==> config.mk <==
export PLATFORM = asap7
export DESIGN_NAME = alu_mc
export DESIGN_NICKNAME = d
export VERILOG_FILES = /design/src/rtl/alu_mc.sv
export SDC_FILE = /design/constraint.sdc
export NUM_CORES = 1
export LEC_CHECK = 0
export BUFFER_PORTS_ARGS = -buffer_cell BUFx2_ASAP7_75t_R
export CAP_MARGIN = 0
export CORE_MARGIN = 1.2
export CORE_UTILIZATION = 55
export CORNER = BC
export CTS_CLUSTER_SIZE = 20
export DETAILED_ROUTE_END_ITERATION = 7
export HOLD_SLACK_MARGIN = 10.0
export PLACE_DENSITY = 0.84
export REMOVE_ABC_BUFFERS = 1
export SYNTH_ARGS = -nofsm -noshare
export SYNTH_HDL_FRONTEND = slang
export SYNTH_SLANG_ARGS = --single-unit
==> constraint.sdc <==
# times in ps, capacitances in fF
create_clock -name clk -period 890 [get_ports clk]
set_input_delay 178 -clock clk [delete_from_list [all_inputs] [get_ports clk]]
set_output_delay 178 -clock clk [all_outputs]
set_load 0.5 [all_outputs]
==> src/rtl/alu_mc.sv <==
// alu_mc: N-bit ALU with valid/ready command and result handshakes.
// Single-cycle ops finish in one cycle; MUL iterates over N cycles.
//
// Ports:
//   clk, rst          rising-edge clock, async active-high reset
//   in_valid/in_ready command handshake (op, a, b sampled on accept)
//   op, a, b          opcode and signed operands
//   out_valid/ready   result handshake
//   result, onz, err  result, {overflow, negative, zero}, illegal-op flag
module alu_mc #(
   parameter int N = 8
) (
   input  logic         clk,
   input  logic         rst,
   input  logic         in_valid,
   output logic         in_ready,
   input  logic [3:0]   op,
   input  logic [N-1:0] a,
   input  logic [N-1:0] b,
   output logic         out_valid,
   input  logic         out_ready,
   output logic [N-1:0] result,
   output logic [2:0]   onz,
   output logic         err
);

   localparam int SW = $clog2(N);

   localparam logic [3:0] OP_ADD  = 4'd0;
   localparam logic [3:0] OP_SUB  = 4'd1;
   localparam logic [3:0] OP_AND  = 4'd2;
   localparam logic [3:0] OP_OR   = 4'd3;
   localparam logic [3:0] OP_XOR  = 4'd4;
   localparam logic [3:0] OP_INC  = 4'd5;
   localparam logic [3:0] OP_MOVA = 4'd6;
   localparam logic [3:0] OP_MOVB = 4'd7;
   localparam logic [3:0] OP_MUL  = 4'd8;
   localparam logic [3:0] OP_SHL  = 4'd9;
   localparam logic [3:0] OP_SRA  = 4'd10;
   localparam logic [3:0] OP_SRL  = 4'd11;

   typedef enum logic [1:0] {
      IDLE,
      BUSY,
      DONE
   } state_t;

   state_t         state_q;
   logic [N-1:0]   res_q;
   logic [2:0]     onz_q;
   logic           err_q;
   logic [2*N-1:0] acc_q;
   logic [2*N-1:0] mcand_q;
   logic [N-1:0]   mplier_q;
   logic [SW-1:0]  cnt_q;

   logic           accept;
   logic [SW-1:0]  sh;
   logic [N-1:0]   alu_res;
   logic           alu_ovf;
   logic           alu_err;
   logic [2:0]     alu_onz;
   logic [2*N-1:0] term;
   logic [2*N-1:0] prod_d;
   logic [N-1:0]   mul_lo;
   logic           mul_ovf;
   logic           last_it;

   assign in_ready  = (state_q == IDLE) ||
                      (state_q == DONE && out_ready);
   assign accept    = in_valid && in_ready;
   assign out_valid = (state_q == DONE);
   assign result    = res_q;
   assign onz       = onz_q;
   assign err       = err_q;

   assign sh = b[SW-1:0];

   always_comb begin
      alu_res = '0;
      alu_ovf = 1'b0;
      alu_err = 1'b0;
      case (op)
         OP_ADD: begin
            alu_res = a + b;
            alu_ovf = (a[N-1] == b[N-1]) &&
                      (alu_res[N-1] != a[N-1]);
         end
         OP_SUB: begin
            alu_res = a - b;
            alu_ovf = (a[N-1] != b[N-1]) &&
                      (alu_res[N-1] != a[N-1]);
         end
         OP_AND:  alu_res = a & b;
         OP_OR:   alu_res = a | b;
         OP_XOR:  alu_res = a ^ b;
         OP_INC: begin
            alu_res = a + N'(1);
            alu_ovf = (a == {1'b0, {(N-1){1'b1}}});
         end
         OP_MOVA: alu_res = a;
         OP_MOVB: alu_res = b;
         OP_MUL:  alu_res = '0;
         OP_SHL:  alu_res = a << sh;
         OP_SRA:  alu_res = $signed(a) >>> sh;
         OP_SRL:  alu_res = a >> sh;
         default: alu_err = 1'b1;
      endcase
   end

   assign alu_onz = {alu_ovf, alu_res[N-1], alu_res == '0};

   // Signed shift-add: the MSB of b carries weight -2^(N-1),
   // so the last partial product is subtracted. The 2N-bit
   // accumulator then holds the exact signed product.
   assign last_it = (cnt_q == SW'(N-1));
   always_comb begin
      term = '0;
      if (mplier_q[0])
         term = last_it ? (~mcand_q + 1'b1) : mcand_q;
   end
   assign prod_d  = acc_q + term;
   assign mul_lo  = prod_d[N-1:0];
   assign mul_ovf = (prod_d[2*N-1:N] != {N{prod_d[N-1]}});

   always_ff @(posedge clk or posedge rst) begin
      if (rst) begin
         state_q  <= IDLE;
         res_q    <= '0;
         onz_q    <= '0;
         err_q    <= 1'b0;
         acc_q    <= '0;
         mcand_q  <= '0;
         mplier_q <= '0;
         cnt_q    <= '0;
      end else begin
         case (state_q)
            IDLE, DONE: begin
               if (accept) begin
                  if (op == OP_MUL) begin
                     state_q  <= BUSY;
                     acc_q    <= '0;
                     mcand_q  <= {{N{a[N-1]}}, a};
                     mplier_q <= b;
                     cnt_q    <= '0;
                  end else begin
                     state_q <= DONE;
                     res_q   <= alu_res;
                     onz_q   <= alu_onz;
                     err_q   <= alu_err;
                  end
               end else if (state_q == DONE && out_ready) begin
                  state_q <= IDLE;
               end
            end
            BUSY: begin
               acc_q    <= prod_d;
               mcand_q  <= mcand_q << 1;
               mplier_q <= mplier_q >> 1;
               cnt_q    <= cnt_q + SW'(1);
               if (last_it) begin
                  state_q <= DONE;
                  res_q   <= mul_lo;
                  onz_q   <= {mul_ovf, mul_lo[N-1], mul_lo == '0};
                  err_q   <= 1'b0;
               end
            end
            default: state_q <= IDLE;
         endcase
      end
   end

endmodule

==> impl_metrics.py, run 1 <==
metrics = {
    "flow_run": {
        "drv_cap": 0,
    },
    "synth": {
        "avgSynthCellArea_um2": 0.1204,
        "synth-main-ff-cell": "DFFASRHQNx1",
        "ys_types": 41,
        "netlist_area_um2": 92.47,
        "syn_inst": 768,
        "synth_seq_cells": 56,
        "ys_warn_count": 1,
        "synth_async_sr_flop_share": 1.000,
        "seq_area_frac_synth": 0.2296,
    },
    "clock_tree": {
        "cts_resized": 0,
        "cts_hold_buffers": 0,
        "clock-sinks": 56,
        "clock_latency_ps": 47,
        "htree_levels": 2,
        "cts_made_buffers": 5,
        "clock-root-buffer": "BUFx4",
        "cts_tree": "done",
        "path_clk_slew_ps": 23,
        "post-cts-setup-buffer-count": 0,
        "clock_path_buffers": 2,
    },
    "finish": {
        "nFillCells": 907,
        "seqCellArea_um2": 21.23,
        "fin_nets": 839,
        "fin_area_um2": 96.26,
        "num_antenna_cells": 0,
        "drive_above_1_share": 0.2845,
        "post-route-util": 0.5877,
        "multi_input_area_um2": 62.45,
        "synthToLayoutAreaGrowth_pct": 4.100,
    },
    "sta": {
        "rsz0062_at_grt": "false",
        "skew_ps": 3.654,
        "period_needed_ps": 530.2,
        "worst_slew_pin_slew_ps": 206.9,
        "fin_crit_sh": 0.5957,
        "setup_viol": 0,
        "fin_tns_setup_ps": 0,
        "finalHoldViolCount": 0,
        "drv_slew": 0,
        "holdWs_ps": 38.74,
        "clock.fmax_ghz": 1.886,
        "slew_headroom": 0.3536,
    },
    "route": {
        "remaining_drc_errors": 0,
        "dr_wl_m3_um": 988,
        "dr.pass1.iters": 4,
        "wl_m2_um": 705,
        "wl_per_cell_um": 2.275,
        "wl_m4_um": 312,
        "viasPerCell": 8.374,
        "dr_total_vias": 7528,
        "drtAntennaViolNets": 0,
        "drt-initial-drc-count": 289,
        "wl_mm": 2.045,
    },
    "power": {
        "p_leak_nw": 54.95,
        "ir_drop_mv": 1.639,
        "power_density_nw_per_um2": 6756,
    },
    "setup_path": {
        "worst-path-max-fanout": 26,
        "worstSetupStartpoint": "b[0]",
        "r2r-start": "mplier_q[0]$_DFFE_PP0P_",
        "critical_path_class": "in -> reg",
        "cpMaxStageDelayCell": "FAx1",
        "path_common_cell": "FAx1",
        "startpoint_type": "input pin",
        "arrival_ps": 563,
        "end_kind": "flip-flop",
        "cpPeakStageDelay_ps": 39,
        "crit_chain": "BUFx2 -> AND2x2 -> FAx1 -> INVx1 -> FAx1 -> INVx1 -> FAx1 -> FAx1 -> MAJx2 -> INVx1 -> FAx1 -> AO222x2 -> AO21x1 -> OR2x2 -> OR3x1 -> NOR3x1 -> AND3x1 -> OA21x2 -> AO21x1",
        "required_ps": 923,
    },
    "die": {
        "die_x_um": 15.37,
        "die_h_um": 15.37,
        "core_um2": 163.8,
        "initial_core_util": 0.5646,
        "pin_count": 38,
        "die-area_um2": 236.1,
        "rows": 47,
    },
    "global_routing": {
        "grtUsagem4": 0.02799,
        "grt-ovfl-total": 0,
        "grt_pass1_wl_mm": 3.265,
        "use_m3": 0.2130,
        "grt_max_degree": 57,
        "grt_pass1_vias": 6527,
        "grtUsageTotal": 0.1073,
        "m2_usage": 0.2592,
        "busiest_layer": "M2",
    },
    "placement": {
        "routabilityCongestion": 0.6216,
        "placed_cell_area_um2": 95.50,
        "io_buffers": 37,
        "dpl.hpwl_mm": 1.540,
    },
    "worst_hold_path": {
        "min_from": "result[0]$_DFFE_PP0P_",
        "min_path_type": "reg -> reg",
    },
    "outcome": {
        "status": "finished clean",
    },
}
cell type report:
type / count / share of cell area
multi-input cells: 560 / 0.6487
well taps: 94 / 0.02848
inverters: 86 / 0.03908
tie cells: 56 / 0.02545
repair buffers: 39 / 0.02984
flip-flops and latches: 56 / 0.2205
clock inverters: 1 / 0.001060
clock buffers: 7 / 0.006816
registers in the layout, indices dropped and copies added, names as in the netlist:
signal / flops
mplier_q: 8
err: 1
acc_q: 16
result: 7
mcand_q: 16
state_q: 2
onz: 3
cnt_q: 3
layer usage:
layer  vias to the layer above  part of all wire
M1                        2748                 -
M2                        4087              0.34
M3                         654              0.48
M4                          39              0.15
M5                           0             0.019
M6                           0                 0
M7                           -                 0
critical path: cells and delay by family:
kind	cells	cell delay [ps]
AO/OA/AOI/OAI	4	75
adder cells (fa/ha/maj)	6	138
buffers and inverters	4	73
AND/OR/NAND/NOR	5	93
layout by cell type, fill, tap and decap left out, types with 5 or more instances in the layout:
master       netlist  routed
TIEHIx1            1      56
AOI21x1           11      11
AND5x1             6       6
OR4x1             18      18
AO32x1            25      25
AO21x1            75      75
OR5x1              7       7
BUFx4              0       5
NOR3x1             6       6
NOR2x1            32      32
FAx1              11      11
MAJx2              9       9
DFFASRHQNx1       56      56
AOI211x1          11      11
OA21x2            39      39
OR2x2             20      20
AND3x1            34      34
OAI21x1           36      36
BUFx2             60      39
NAND2x1           30      30
XNOR2x2           23      23
NAND3x1            5       5
AO31x2             7       7
OR3x1             31      31
AND4x1            20      20
OAI22x1            6       6
XOR2x2            14      14
AND2x2            35      35
INVx1             86      86
AO221x1            6       6
OA211x2           27      27
synth_stat cells (5+ instances only):
library cell | n | area share
XOR2x2 | 14 | 0.024
AO31x2 | 7 | 0.018
INVx1 | 86 | 0.041
NOR3x1 | 6 | 0.010
AOI21x1 | 11 | 0.014
OA211x2 | 27 | 0.034
OAI21x1 | 36 | 0.045
FAx1 | 11 | 0.024
OA21x2 | 39 | 0.043
DFFASRHQNx1 | 56 | 0.23
AO32x1 | 25 | 0.032
NAND3x1 | 5 | 0.0087
NAND2x1 | 30 | 0.028
OR4x1 | 18 | 0.020
NOR2x1 | 32 | 0.030
AOI211x1 | 11 | 0.021
OR2x2 | 20 | 0.019
AND5x1 | 6 | 0.0076
AO221x1 | 6 | 0.0095
AND3x1 | 34 | 0.032
OR5x1 | 7 | 0.0088
OAI22x1 | 6 | 0.0095
AO21x1 | 75 | 0.071
OR3x1 | 31 | 0.029
BUFx2 | 60 | 0.047
XNOR2x2 | 23 | 0.040
MAJx2 | 9 | 0.013
AND4x1 | 20 | 0.022
AND2x2 | 35 | 0.033
worst paths after layout:
check	cells after the start	slack (ps)	end
setup reg to reg	11	400	onz[2]$_DFFE_PP0P_
max in group asynchronous	3	689	acc_q[2]$_DFFE_PP0P_
hold / removal	1	39	result[0]$_DFFE_PP0P_
hold reg to reg	1	39	result[0]$_DFFE_PP0P_
setup / recovery	19	360	onz[0]$_DFFE_PP0P_
min in group asynchronous	3	166	mcand_q[12]$_DFFE_PP0P_
per-stage QoR:
| stage | instances | setup WS, ps | power (mW) |
|---|---|---|---|
| 4_1_cts | 899 | 363.3 | 0.6483 |
| 3_5_place_dp | 891 | 314.0 | 0.6008 |
| 3_3_place_gp | 891 | 318.4 | 0.5965 |
| 5_1_grt | 899 | 349.9 | 0.6738 |
| 2_1_floorplan | 758 | 384.2 | 0.5496 |
| 6_report | 899 | 359.8 | 0.6503 |
cells by family (layout without fill, tap and decap cells):
logic type,after synthesis,count (layout),synth area share
buffers and inverters,151,133,0.09461
adder cells (fa/ha/maj),20,20,0.03705
XOR/XNOR,37,37,0.06418
other,1,56,0.0004730
flip-flops,56,56,0.2296
AO/OA/AOI/OAI,258,258,0.3213
AND/OR/NAND/NOR,245,245,0.2528
where the power goes:
part	internal (mW)	switching, mW
combinational	0.216	0.200
clock	0.0175	0.0317
sequential	0.130	0.0558
Power figures use the tool's default switching activity.
==> run 2, diff against run 1 <==
Clock period 890 ps to 530 ps, I/O delays scaled along.
==> run 2 against run 1 <==
  * Setup slack worse by 260 ps
  * Cell count up 0.33%
  * Non-clock buffer count up 5
  * Sequential share of layout area down 0.073 points
  * Clock skew grew 0.15 ps
  * Register-to-register slack lost 280 ps
  * Routed wire length is 2.2% higher
  * Power up 67%
  * Clock-buffer cell count down 2
  * Design area rose by 0.33%
  * Combinational power grew 70%
  * First-iteration DRC count is 20% lower
==> impl_metrics.py, run 2 (synthesis gave the netlist of run 1 again) <==
metrics = {
    "sta": {
        "finalHoldViolCount": 0,
        "clock.fmax_ghz": 2.299,
        "skew_ps": 3.808,
        "rsz0062_at_grt": "false",
        "period_needed_ps": 435.0,
        "fin_tns_setup_ps": 0,
        "drv_slew": 0,
        "slew_headroom": 0.3412,
        "fin_crit_sh": 0.8208,
        "holdWs_ps": 38.75,
        "finalWorstSetupSlack_ps": 94.99,
        "setup_viol": 0,
        "worst_slew_pin_slew_ps": 210.8,
    },
    "worst_hold_path": {
        "min_path_type": "reg -> reg",
        "min_from": "result[0]$_DFFE_PP0P_",
        "min_to": "result[0]$_DFFE_PP0P_",
        "hold_depth": 1,
    },
    "die": {
        "rows": 47,
        "core_um2": 163.8,
        "die_h_um": 15.37,
        "die_x_um": 15.37,
        "initial_core_util": 0.5646,
        "die-area_um2": 236.1,
        "pin_count": 38,
    },
    "placement": {
        "io_buffers": 37,
        "placed_cell_area_um2": 95.99,
        "dp_slack_ps": 52.96,
        "dpl.hpwl_mm": 1.590,
        "routabilityCongestion": 0.6033,
    },
    "setup_path": {
        "crit_chain": "BUFx2 -> BUFx3 -> AND2x2 -> FAx1 -> INVx1 -> FAx1 -> FAx1 -> FAx1 -> INVx1 -> FAx1 -> XNOR2x2 -> XNOR2x2 -> AO221x1 -> OR3x1 -> NOR3x1 -> AND3x1 -> OA21x2 -> AO21x1",
        "critical_path.top_delay_family": "adder cells",
        "crit_buf_inv": 4,
        "reg2regPathDepth": 11,
        "path_common_cell": "FAx1",
        "worst-path-max-fanout": 25,
        "r2r-start": "mcand_q[0]$_DFFE_PP0P_",
        "critical_path_class": "in -> reg",
        "cpPeakStageDelay_ps": 29,
        "startpoint_type": "input pin",
        "cpMaxStageDelayCell": "FAx1",
        "required_ps": 562,
        "end_kind": "flip-flop",
        "rrSetupSlack_ps": 120,
        "arrival_ps": 467,
        "r2r-end": "onz[2]$_DFFE_PP0P_",
    },
    "finish": {
        "layout_common_cells": "86 x INVx1, 75 x AO21x1, 56 x DFFASRHQNx1, 56 x TIEHIx1, 39 x OA21x2",
        "drive_above_1_share": 0.2871,
        "synthToLayoutAreaGrowth_pct": 4.447,
        "top_regs": "acc_q x16, mcand_q x16, mplier_q x8",
        "fin_nets": 844,
        "fin_area_um2": 96.58,
        "num_antenna_cells": 0,
        "layout_commonest_cell": "INVx1",
        "post-route-util": 0.5897,
    },
    "clock_tree": {
        "post-cts-setup-buffer-count": 0,
        "cts_made_buffers": 5,
        "clock_path_buffers": 2,
        "clock-sinks": 56,
        "cts_resized": 0,
        "htree_levels": 2,
        "cts_hold_buffers": 0,
        "clock-root-buffer": "BUFx4",
        "cts_tree": "done",
        "path_clk_slew_ps": 23,
        "clock_latency_ps": 46,
    },
    "route": {
        "viasPerCell": 8.360,
        "drtAntennaViolNets": 0,
        "drt-initial-drc-count": 230,
        "wl_mm": 2.089,
        "remaining_drc_errors": 0,
        "dr.pass1.iters": 6,
        "dr_total_vias": 7541,
        "wl_per_cell_um": 2.316,
    },
    "power": {
        "ir_drop_mv": 2.934,
        "p_leak_nw": 55.42,
        "power_density_nw_per_um2": 11240,
    },
    "global_routing": {
        "grt_max_degree": 33,
        "grtUsageTotal": 0.1093,
        "grt-ovfl-total": 0,
        "grt_pass1_wl_mm": 3.313,
        "grt_pass1_vias": 6583,
    },
    "flow_run": {
        "drv_cap": 0,
    },
    "outcome": {
        "status": "finished clean",
    },
}
==> run 2: cell types whose count changed in the layout (fill, tap and decap cells not counted) <==
cell	change
BUFx3	+4
BUFx2	-2
BUFx6f	+1
INVx3	+1
INVx5	-1
==> run 2: how the worst max path moves through the flow <==
| stage | cells after the start | from | end | slack (ps) |
|---|---|---|---|---|
| finish | 18 | b[0] | onz[0]$_DFFE_PP0P_ | 95 |
| global route | 18 | b[0] | onz[0]$_DFFE_PP0P_ | 86 |
| CTS | 18 | b[0] | onz[0]$_DFFE_PP0P_ | 101 |
| detailed placement | 18 | b[0] | onz[0]$_DFFE_PP0P_ | 53 |
| global placement | 18 | b[0] | onz[0]$_DFFE_PP0P_ | 58 |
| floorplan | 17 | a[0] | onz[0]$_DFFE_PP0P_ | 96 |
==> run 2: final cells by class <==
class	count	area, um2
Multi-Input combinational cell	560	62.45
Inverter	86	3.762
Tie cell	56	2.449
Fill cell	881	67.20
Sequential cell	56	21.23
Clock buffer	5	0.5103
Tap cell	94	2.741
Clock inverter	1	0.07290
Timing Repair Buffer	44	3.368
==> run 2: power breakdown <==
part	internal [mW]	switching [mW]
Sequential	0.218	0.0869
Combinational	0.362	0.345
Clock	0.0240	0.0501
Total	0.604	0.482
==> run 2: stage by stage <==
step           power, mW  cells
6_report           1.085    902
5_1_grt            1.123    902
4_1_cts            1.081    902
3_5_place_dp       1.009    896
3_3_place_gp       1.003    896
2_1_floorplan     0.9229    758
==> run 2: metal layers <==
| metal | track usage | share of wire | routed length, um | vias to the layer above |
|---|---|---|---|---|
| M3 | 0.2177 | 0.48 | 1010 | 647 |
| M6 | 0 | 0 | 0 | 2 |
| M2 | 0.2606 | 0.34 | 706 | 4080 |
| M7 | 0 | 0 | 0 | - |
| M5 | 0.02211 | 0.022 | 45 | 2 |
| M1 | - | - | - | 2756 |
| M4 | 0.03003 | 0.16 | 326 | 54 |
